--- src/rtl/morse_digit_keyer.sv ---
`default_nettype none
// ============================================================================
//  Module   : morse_digit_keyer
//  Purpose  : Sends one decimal digit (0-9) as its five-element International
//             Morse pattern. Times marks (dot = 1 unit, dash = 3 units), the
//             1-unit spaces between elements and a 3-unit trailing gap.
//             Produces a keying level and a gated square-wave tone.
//  Ports    : clk, rst        - clock, synchronous active-high reset
//             start, digit    - request strobe and digit, taken when ready
//             abort           - cancel a transmission in progress
//             ready, busy     - idle / transmitting
//             key_on, beep    - keying level and tone while keyed
//             elem_idx        - current element 0..4 (0 when idle)
//             done, err       - completion pulse / bad-digit pulse
//  Revision : 1.0 - initial release
// ============================================================================
module morse_digit_keyer #(
    parameter int UNIT_TICKS = 200,
    parameter int TONE_HALF  = 1
) (
    input  logic       clk,
    input  logic       rst,
    input  logic       start,
    input  logic [3:0] digit,
    input  logic       abort,
    output logic       ready,
    output logic       busy,
    output logic       key_on,
    output logic       beep,
    output logic [2:0] elem_idx,
    output logic       done,
    output logic       err
);

    localparam int C_TW = $clog2(3 * UNIT_TICKS + 1);
    localparam int C_NW = $clog2(TONE_HALF + 1);

    // Counters load "duration - 1" and the state ends when they reach 0.
    localparam logic [C_TW-1:0] C_DOT_LOAD  = C_TW'(UNIT_TICKS - 1);
    localparam logic [C_TW-1:0] C_DASH_LOAD = C_TW'(3 * UNIT_TICKS - 1);
    localparam logic [C_TW-1:0] C_TW_ONE    = C_TW'(1);
    localparam logic [C_NW-1:0] C_TONE_LAST = C_NW'(TONE_HALF - 1);
    localparam logic [C_NW-1:0] C_NW_ONE    = C_NW'(1);

    typedef enum logic [1:0] {
        ST_IDLE  = 2'd0,
        ST_MARK  = 2'd1,
        ST_SPACE = 2'd2,
        ST_TAIL  = 2'd3
    } state_t;

    state_t          state_q, state_d;
    logic [C_TW-1:0] tcnt_q,  tcnt_d;
    logic [C_NW-1:0] tone_q,  tone_d;
    logic            beep_q,  beep_d;
    logic [2:0]      elem_q,  elem_d;
    // Bit 0 always describes the current element (1 = dash); shifted right
    // as each element completes.
    logic [4:0]      mask_q,  mask_d;
    logic            done_q,  done_d;
    logic            err_q,   err_d;
    logic [4:0]      new_mask;

    // Dash mask for a digit, bit e = element e.
    function automatic logic [4:0] dash_mask(input logic [3:0] d);
        logic [4:0] m;
        int         dv;
        m  = '0;
        dv = int'(d);
        for (int e = 0; e < 5; e++) begin
            if (dv == 0)      m[e] = 1'b1;
            else if (dv <= 5) m[e] = (e >= dv);
            else              m[e] = (e < dv - 5);
        end
        return m;
    endfunction

    always_comb begin
        state_d  = state_q;
        tcnt_d   = tcnt_q;
        elem_d   = elem_q;
        mask_d   = mask_q;
        done_d   = 1'b0;
        err_d    = 1'b0;
        new_mask = dash_mask(digit);

        case (state_q)
            ST_IDLE: begin
                if (start) begin
                    if (digit <= 4'd9) begin
                        mask_d  = new_mask;
                        elem_d  = 3'd0;
                        state_d = ST_MARK;
                        tcnt_d  = new_mask[0] ? C_DASH_LOAD : C_DOT_LOAD;
                    end else begin
                        err_d = 1'b1;
                    end
                end
            end
            ST_MARK: begin
                if (tcnt_q == '0) begin
                    if (elem_q < 3'd4) begin
                        state_d = ST_SPACE;
                        tcnt_d  = C_DOT_LOAD;
                    end else begin
                        state_d = ST_TAIL;
                        tcnt_d  = C_DASH_LOAD;
                    end
                end else begin
                    tcnt_d = tcnt_q - C_TW_ONE;
                end
            end
            ST_SPACE: begin
                if (tcnt_q == '0) begin
                    state_d = ST_MARK;
                    elem_d  = elem_q + 3'd1;
                    mask_d  = mask_q >> 1;
                    tcnt_d  = mask_q[1] ? C_DASH_LOAD : C_DOT_LOAD;
                end else begin
                    tcnt_d = tcnt_q - C_TW_ONE;
                end
            end
            ST_TAIL: begin
                if (tcnt_q == '0) begin
                    state_d = ST_IDLE;
                    elem_d  = 3'd0;
                    done_d  = 1'b1;
                end else begin
                    tcnt_d = tcnt_q - C_TW_ONE;
                end
            end
            default: begin
                state_d = ST_IDLE;
                tcnt_d  = '0;
                elem_d  = 3'd0;
            end
        endcase

        // Abort only affects an active transmission; in IDLE a simultaneous
        // start is still honoured by the case above.
        if (abort && (state_q != ST_IDLE)) begin
            state_d = ST_IDLE;
            tcnt_d  = '0;
            elem_d  = 3'd0;
            done_d  = 1'b0;
        end
    end

    // Tone runs only across consecutive MARK cycles, so every mark begins
    // with beep low and anything else forces it low.
    always_comb begin
        tone_d = '0;
        beep_d = 1'b0;
        if ((state_q == ST_MARK) && (state_d == ST_MARK)) begin
            if (tone_q == C_TONE_LAST) begin
                tone_d = '0;
                beep_d = ~beep_q;
            end else begin
                tone_d = tone_q + C_NW_ONE;
                beep_d = beep_q;
            end
        end
    end

    always_ff @(posedge clk) begin
        if (rst) begin
            state_q <= ST_IDLE;
            tcnt_q  <= '0;
            tone_q  <= '0;
            beep_q  <= 1'b0;
            elem_q  <= 3'd0;
            mask_q  <= '0;
            done_q  <= 1'b0;
            err_q   <= 1'b0;
        end else begin
            state_q <= state_d;
            tcnt_q  <= tcnt_d;
            tone_q  <= tone_d;
            beep_q  <= beep_d;
            elem_q  <= elem_d;
            mask_q  <= mask_d;
            done_q  <= done_d;
            err_q   <= err_d;
        end
    end

    assign ready    = (state_q == ST_IDLE);
    assign busy     = ~ready;
    assign key_on   = (state_q == ST_MARK);
    assign beep     = beep_q;
    assign elem_idx = elem_q;
    assign done     = done_q;
    assign err      = err_q;

endmodule
`default_nettype wire
--- config.mk ---
export PLATFORM = ihp-sg13g2
export DESIGN_NAME = morse_digit_keyer
export DESIGN_NICKNAME = d
export VERILOG_FILES = /design/src/rtl/morse_digit_keyer.sv
export SDC_FILE = /design/constraint.sdc
export NUM_CORES = 1
export LEC_CHECK = 0
export BUFFER_PORTS_ARGS = -buffer_cell sg13g2_buf_2
export CAP_MARGIN = 20
export CORE_MARGIN = 18
export CORE_UTILIZATION = 30
export CTS_CLUSTER_DIAMETER = 100
export DETAILED_ROUTE_END_ITERATION = 16
export HOLD_SLACK_MARGIN = 0.08
export PLACE_DENSITY = 0.56
export SLEW_MARGIN = 20
export SYNTH_ARGS = -nofsm -noshare
export SYNTH_HDL_FRONTEND = slang
export SYNTH_SLANG_ARGS = --single-unit
--- constraint.sdc ---
create_clock -name clk -period 3.1 [get_ports clk]
set_input_delay 0.31 -clock clk [delete_from_list [all_inputs] [get_ports clk]]
set_output_delay 0.31 -clock clk [all_outputs]
set_load 0.02 [all_outputs]
Yosys cells after proc, flatten, opt, wreduce, memory -nomap -nowiden. Index checks and enable logic that the tools add are counted. W data, S select, Z words.

Register bits after elaboration: 24.

Magnitude comparators: 13. Eq/ne operators: 9. Bitwise gates (word level): 6. $add $sub $neg: 4. Mux-type cells: 38. Reductions and logical operators: 16.

Operators with widths (count): $mux W10 (8); $pmux W10 S4 (1); $mux W5 (3); $mux W1 (13); $mux W2 (6); $mux W3 (4); $logic_not A10 Y1 (1); $lt A3 B5 Y1 const A (2); $pmux W5 S2 (1); $sub A10 B1 Y10 const B (1); $pmux W3 S3 (1); $reduce_or A3 Y1 (3); $ge A1 B4 Y1 const A (2); $ge A2 B4 Y1 const A (2); $ne A2 B2 Y1 const B (4); $pmux W2 S4 (1); $not A1 Y1 (6); $lt A1 B5 Y1 const A (1); $lt A2 B5 Y1 const A (1); $lt A4 B5 Y1 const A (1); $reduce_and A5 Y1 (1); $sub A4 B3 Y5 const B (1); $eq A2 B1 Y1 const B (2); $eq A2 B2 Y1 const B (2); other kinds (15) (18).

Longest topological paths before layout. Gate-level depths: netlist of run 1.

Depth in word-level cells: 9. Gate-level depth with buffers: 6.

Worst setup path after synthesis of run 1. OpenSTA, ideal clock, no wires.

Path kind: flip-flop to flip-flop. Start point: register tcnt_q[0]. End point: register mask_q[1]. Path slack: 1.754 ns. Arrival: 1.225 ns. Clock period less this slack: 1.346 ns. Setup time: 0.120 ns. Cell stages (with the launch flop): 6. Cell sequence: dfrbpq_1 nor4_2 nand4_1 o21ai_1 mux2_2 nor2_1.

Cells in the longest elaborated chain, start to end: 3.

Ends and longest elaborated chain: from (decl) (line 53) `logic [C_TW-1:0] tcnt_q, tcnt_d;`; from (signal assigned) (line 177) `tcnt_q <= tcnt_d;`; $logic_not A10 Y1 (line 114) `if (tcnt_q == '0) begin`; $ne A2 B2 Y1 (no source line); $reduce_and A4 Y1 (no source line); to (signal assigned) (line 181) `mask_q <= mask_d;`; to (decl) (line 59) `logic [4:0] mask_q, mask_d;`.

No other way between the ends. A chain may end at the register's enable or synchronous reset.

Worst setup path in the final report of run 1. Ends and elaborated chain as after synthesis.

==> metrics.md, run 1 <==
| Metric | Value |
|---|---|
| Sequential-to-total area share from yosys stat | `~45%` |
| Placement Cell Area | `2770 sq um` |
| Final-layout fill cell count | `538` |
| Clock power frac | `17.1%` |
| Max-cap check violation count | `0` |
| Netlist Area Pre-Place | `~2500 sq um` |
| Crit path required time | `between 3000 and 4000 ps` |
| Drt via density | `5.78` |
| Largest stage delay, worst path | `around 370 ps` |
| Io pins | `17` |
| Crit-path max FO | `8` |
| Antenna violations before repair | `0` |
| Switching part of the total power | `24.3%` |
| Post-CTS Hold Buffers | `0` |
| Initial Util | `roughly a third` |
| Cells after Synth | `161` |
| Number of I/O port buffers | `16` |
| Most used DFF post-synth | `dfrbpq_1` |
| Total die area | `16100 sq um` |
| DRT Pass-1 Iters | `4` |
| Post-CTS setup buffer count | `0` |
| Die height | `127 um` |
| Chip width | `roughly 130 um` |
| Metal3 Usage GRT | `about 6.6%` |
| Most frequent cells in the layout | `dfrbpq_1 (23), tiehi (23), a21oi_1 (16), buf_2 (16), nor2_1 (15)` |
| Fmax | `around 0.6 GHz` |
| Crit-path cells | `nor4_2 -> nand4_1 -> o21ai_1 -> mux2_2 -> nor2_1` |
| Pleak | `roughly 310 nW` |
| Clock Path Buffers | `2` |
| Post-route clock period utilization | `a little over half` |
| Post-DP HPWL | `between 3000 and 4000 um` |
| Total core area | `just under 8000 sq um` |
| Crit path time final | `1640 ps` |
| Setup_tns | `0 ps` |
| RePlAce Congestion | `about 0.47` |
| First-pass GRT wire length | `approximately 7200 um` |
| Actual slew at the worst max-slew pin | `between 300 and 400 ps` |
| Wire length per cell | `about 21 um` |
| Max-fanout violation count | `0` |
| Final slew viol count | `0` |
| Worst endpoint data arrival time | `1720 ps` |
| Post-route ant nets | `0` |
| Worst-Skew Late Latency | `200 ps` |
| Final Skew | `approximately 6.5 ps` |
| Netlist cell types | `30` |
| VDD IR max | `0.00150 V` |
| Most Crowded Layer GR | `Metal2` |
| CTS Buf Count | `5` |
| Slowest CP cell | `o21ai_1` |
| # clock sinks | `23` |
| GR Util All Layers | `just over 4%` |
| Synth warn | `1` |
| Critical Path Start Type | `register` |
| Routing usage on Metal4 | `0%` |
| Grt Metal2 use | `about a tenth` |
| Setup violations, final | `0` |
| Unrepaired setup endpoints after global routing | `false` |
| Fin nets | `between 200 and 250` |
| CTS tree | `built` |
| Setup ws final | `1460 ps` |
| Total power | `0.752 mW` |
| Clock transition at the registers of the reported paths | `around 50 ps` |
| H-Tree Depth | `2` |
| Fin Hold WS | `approximately 280 ps` |
| Switching power | `0.183 mW` |
| # rows | `23` |
| DP Worst Slack | `around 1500 ps` |
| Comb pwr share | `between 20% and 30%` |
| Share of post-route cells with drive strength above 1 | `between 10 and 15%` |
| Antenna diodes | `0` |
| Mapped Avg Cell Area | `about 15 sq um` |
| Final std cell area, no fill | `between 2000 and 3000 sq um` |
| Post-CTS resize count | `0` |
| Largest net degree at the start of global routing | `9` |
| Worst Setup End Kind | `register` |
| Layout Area Growth over Synthesis | `15.2%` |
| Worst Hold Class | `input pin to register` |
| Internal | `around 0.57 mW` |
| GRT overflow | `0` |
| PD cells | `around 260 nW/um^2` |
| Status | `finished clean` |
| DR iter-0 viols | `57` |
| Setup CP Type | `register to register` |
| Reg power frac | `61.9%` |
| Synth Register Bits | `23` |
| Slew headroom | `~87%` |
| Vias in the first global route | `between 1k and 1.5k` |
| Root buf cell | `buf_4` |
| Final Hold Viols | `0` |
| DR vias | `~1.2k` |
| Final WL | `between 4000 and 5000 um` |
| Tapcells | `0` |
| DRC violations left | `0` |
[path summary, 6_finish.rpt]
kind	start	endpoint	slack, ps	cells past startpoint
setup / recovery	tcnt_q[0]	mask_q[1]	1460	5
hold / removal	rst	mask_q[3]	280	2
setup reg to reg	tcnt_q[0]	mask_q[1]	1460	5
hold reg to reg	elem_idx[2]	elem_idx[2]	350	2
[cells in the mapped netlist (3+ instances only)]
library cell	count	share of area, %
dfrbpq_1	23	45
a21oi_1	16	5.9
nor2_1	15	4.4
o21ai_1	14	5.1
inv_1	12	2.6
nor3_1	10	3.7
nand3_1	8	2.9
nand2_1	7	2.1
mux2_1	6	4.4
nand4_1	6	2.6
nor2b_1	6	2.2
a21o_1	5	2.6
and2_1	5	1.8
nor4_1	5	2.2
xor2_1	3	1.8
[stage by stage]
step,instances,util (%)
final,206,36.4
after global routing,206,36.4
after CTS,206,36.4
after floorplan,183,-
after global placement,200,35.4
after detailed placement,200,35.4
[critical path, delay by kind of cell (launching register included)]
kind	cells	cell delay, ps
mux	1	250
flops	1	250
compound gates	1	370
simple gates	3	650
[area by class of cell]
class | instances | area, sq um | area share (%)
Timing Repair Buffer | 21 | 181 | 6.36
Clock inverter | 1 | 5.44 | 0.191
Tie cell | 24 | 174 | 6.11
Multi-Input combinational cell | 120 | 1230 | 43.0
Inverter | 12 | 65.3 | 2.29
Clock buffer | 5 | 72.6 | 2.54
Sequential cell | 23 | 1130 | 39.5
[sequential cells by signal, indices dropped and copies added (netlist names)]
signal and cells:
beep 1, done 1, elem_idx 3, err 1, mask_q 4, state_q 2
tcnt_q 10, tone_q 1
[metal layers]
layer	wire length, um	vias up
Metal5	0	-
Metal4	45	0
Metal3	1980	14
Metal2	2330	520
Metal1	-	656
[power groups by stage]
stage / logic (mW) / clock network (mW) / registers, mW
after floorplan: 0.121 / 0 / 0.465
after global placement: 0.158 / 0 / 0.470
after detailed placement: 0.158 / 0 / 0.470
after CTS: 0.159 / 0.136 / 0.465
after global routing: 0.180 / 0.147 / 0.468
final: 0.158 / 0.129 / 0.465
[cells by family (layout without fill, tap and decap cells)]
family	count (synthesis)	in the layout	synth area share [%]
compound gates	37	37	14.6
xor+xnor	4	4	2.34
buf+inv	16	39	4.40
flops	23	23	45.5
mux	7	7	5.20
other cells	2	24	0.586
simple gates	72	72	27.4
Power figures use the tool's default switching activity.
==> run 2, diff against run 1 <==
Clock period 3.1 ns to 1.55 ns, I/O delays scaled along.
==> run 2 against run 1 <==
  * Non-clock buffer count up 5
  * Hold slack worse by 160 ps
  * Clock power up 93%
  * Die area unchanged
  * Flip-flop and latch count unchanged
  * Utilization up 0.46 points
  * Critical path type unchanged
  * Largest cell class unchanged
==> metrics.md, run 2 (synthesis gave the netlist of run 1 again) <==
| Metric | Value |
|---|---|
| DR iter-0 viols | `73 (was 57)` |
| Worst Hold Endpoint | `mask_q[4] (was mask_q[3])` |
| Die height | `127 um (unchanged)` |
| Multi-input logic area | `1230 sq um (unchanged)` |
| # rows | `23 (unchanged)` |
| Final-layout fill cell count | `533 (was 538)` |
| CTS tree | `built (unchanged)` |
| VDD IR max | `0.00413 V (was 0.00150 V)` |
| Status | `finished clean (unchanged)` |
| Crit-path cells | `nor4_2 -> nand4_1 -> o21ai_1 -> mux2_1 -> nor2b_1 (was nor4_2 -> nand4_1 -> o21ai_1 -> mux2_2 -> nor2_1)` |
| Worst reg-to-reg path cell count | `5 (unchanged)` |
| Initial Util | `31.6% (unchanged)` |
| RePlAce Congestion | `0.463 (was 0.467)` |
| DR vias | `1235 (was 1190)` |
| R2R Path Start | `tcnt_q[7] (was tcnt_q[0])` |
| Largest register FFs | `10 (unchanged)` |
| Drt via density | `5.85 (was 5.78)` |
| Worst endpoint data arrival time | `1460 ps (was 1720 ps)` |
| Fin Hold WS | `127 ps (was 284 ps)` |
| Storage cell area | `1130 sq um (unchanged)` |
| Fin nets | `220 (was 215)` |
| Clock transition at the registers of the reported paths | `50 ps (about the same)` |
| Share of post-route cells with drive strength above 1 | `11.8% (was 12.1%)` |
| Io pins | `17 (unchanged)` |
| Wire length per cell | `20.8 um (was 21.2 um)` |
| Post-route ant nets | `0 (unchanged)` |
| Vias in the first global route | `1242 (was 1223)` |
| Final Hold Viols | `0 (unchanged)` |
| Crit Reg-Reg Endpoint | `mask_q[2] (was mask_q[1])` |
| Unrepaired setup endpoints after global routing | `false (unchanged)` |
| Crit-path max FO | `6 (was 8)` |
| Largest stage delay, worst path | `330 ps (was 370 ps)` |
| Number of I/O port buffers | `16 (unchanged)` |
| Fin cells | `211 (was 206)` |
| Setup ws final | `170 ps (was 1460 ps)` |
| Post-CTS Hold Buffers | `0 (unchanged)` |
| Cells after DPL | `205 (was 200)` |
| Crit path time final | `1380 ps (was 1640 ps)` |
| Final WL | `4390 um (was 4360 um)` |
| GRT overflow | `0 (unchanged)` |
| Layout Area Growth over Synthesis | `16.6% (was 15.2%)` |
| Hold path depth | `2 (unchanged)` |
| Min-delay src | `rst (unchanged)` |
| H-Tree Depth | `2 (unchanged)` |
| Clock Path Buffers | `2 (unchanged)` |
| Most frequent cells in the layout | `dfrbpq_1 (23), tiehi (23), a21oi_1 (16), buf_2 (16), nor2_1 (15) (unchanged)` |
| Crit path required time | `1630 ps (was 3180 ps)` |
| DRT Pass-1 Iters | `4 (unchanged)` |
| Post-route clock period utilization | `89.1% (was 52.9%)` |
| R2r setup slk | `170 ps (was 1460 ps)` |
| Final slew viol count | `0 (unchanged)` |
| Setup CP Type | `register to register (unchanged)` |
| Root buf cell | `buf_4 (unchanged)` |
| Setup violations, final | `0 (unchanged)` |
| Setup_tns | `0 ps (unchanged)` |
| Tapcells | `0 (unchanged)` |
| Post-CTS setup buffer count | `0 (unchanged)` |
| Worst-Skew Late Latency | `190 ps (was 200 ps)` |
| DP Worst Slack | `198 ps (was 1480 ps)` |
| GR Util All Layers | `4.00% (was 4.09%)` |
| Max-cap check violation count | `0 (unchanged)` |
| Most flops, register | `tcnt_q (unchanged)` |
| Total core area | `7850 sq um (unchanged)` |
| Post-DP HPWL | `3410 um (was 3380 um)` |
| Post-CTS resize count | `0 (unchanged)` |
| Max-fanout violation count | `0 (unchanged)` |
| Chip width | `127 um (unchanged)` |
| Worst Setup End Kind | `register (unchanged)` |
| Total die area | `16100 sq um (unchanged)` |
| Antenna violations before repair | `0 (unchanged)` |
| Largest net degree at the start of global routing | `9 (unchanged)` |
| DRC violations left | `0 (unchanged)` |
| First-pass GRT wire length | `7030 um (was 7210 um)` |
| Slew headroom | `86.8% (was 87.1%)` |
| Final Skew | `5.53 ps (was 6.48 ps)` |
| Slowest CP cell | `o21ai_1 (unchanged)` |
| Fmax | `0.724 GHz (was 0.609 GHz)` |
| Antenna diodes | `0 (unchanged)` |
| PD cells | `523 nW/um^2 (was 264 nW/um^2)` |
| Worst Hold Class | `input pin to register (unchanged)` |
| Actual slew at the worst max-slew pin | `331 ps (was 323 ps)` |
| # clock sinks | `23 (unchanged)` |
| Pleak | `314 nW (was 315 nW)` |
| CTS Buf Count | `5 (unchanged)` |
| Critical Path Start Type | `register (unchanged)` |
## run 2: cell count changes in the layout (fill, tap and decap cells not counted)
cell   previous run  this run
buf_1             5        10
## run 2: worst max-delay path by stage
stage,startpoint,cells past startpoint,end,slack (ps)
final,tcnt_q[7],5,mask_q[2],170
after CTS,tcnt_q[7],5,mask_q[1],190
after floorplan,tcnt_q[0],5,mask_q[1],200
after global routing,tcnt_q[7],5,mask_q[1],100
after global placement,tcnt_q[7],5,mask_q[1],260
after detailed placement,tcnt_q[7],5,mask_q[1],200
## run 2: cell type report
| cell class | instances | area share [%] |
|---|---|---|
| Clock buffer | 5 | 2.51 |
| Clock inverter | 1 | 0.188 |
| Inverter | 12 | 2.26 |
| Multi-Input combinational cell | 120 | 42.5 |
| Sequential cell | 23 | 39.0 |
| Tie cell | 24 | 6.03 |
| Timing Repair Buffer | 26 | 7.54 |
## run 2: metrics by stage
step | total power, mW | instance area [sq um] | util [%]
after floorplan | 1.17 | 2640 | -
after global placement | 1.27 | 2810 | 35.8
after detailed placement | 1.27 | 2810 | 35.8
after CTS | 1.52 | 2890 | 36.8
after global routing | 1.59 | 2890 | 36.8
final | 1.51 | 2890 | 36.8
## run 2: critical path, delay by kind of cell, from the launching register on
kind | cells | cell delay [ps]
compound gates | 1 | 330
flops | 1 | 220
simple gates | 3 | 490
mux | 1 | 230
## run 2: power by group
| group | switching (mW) | internal (mW) |
|---|---|---|
| Sequential | 0.0463 | 0.884 |
| Clock | 0.128 | 0.121 |
| Combinational | 0.192 | 0.139 |
| Total | 0.366 | 1.14 |
## run 2: routing by layer
layer	up-vias	track usage (%)	wire (um)
Metal5	-	0	0
Metal2	546	9.49	2190
Metal3	28	6.82	2070
Metal4	0	0	135
Metal1	661	-	-
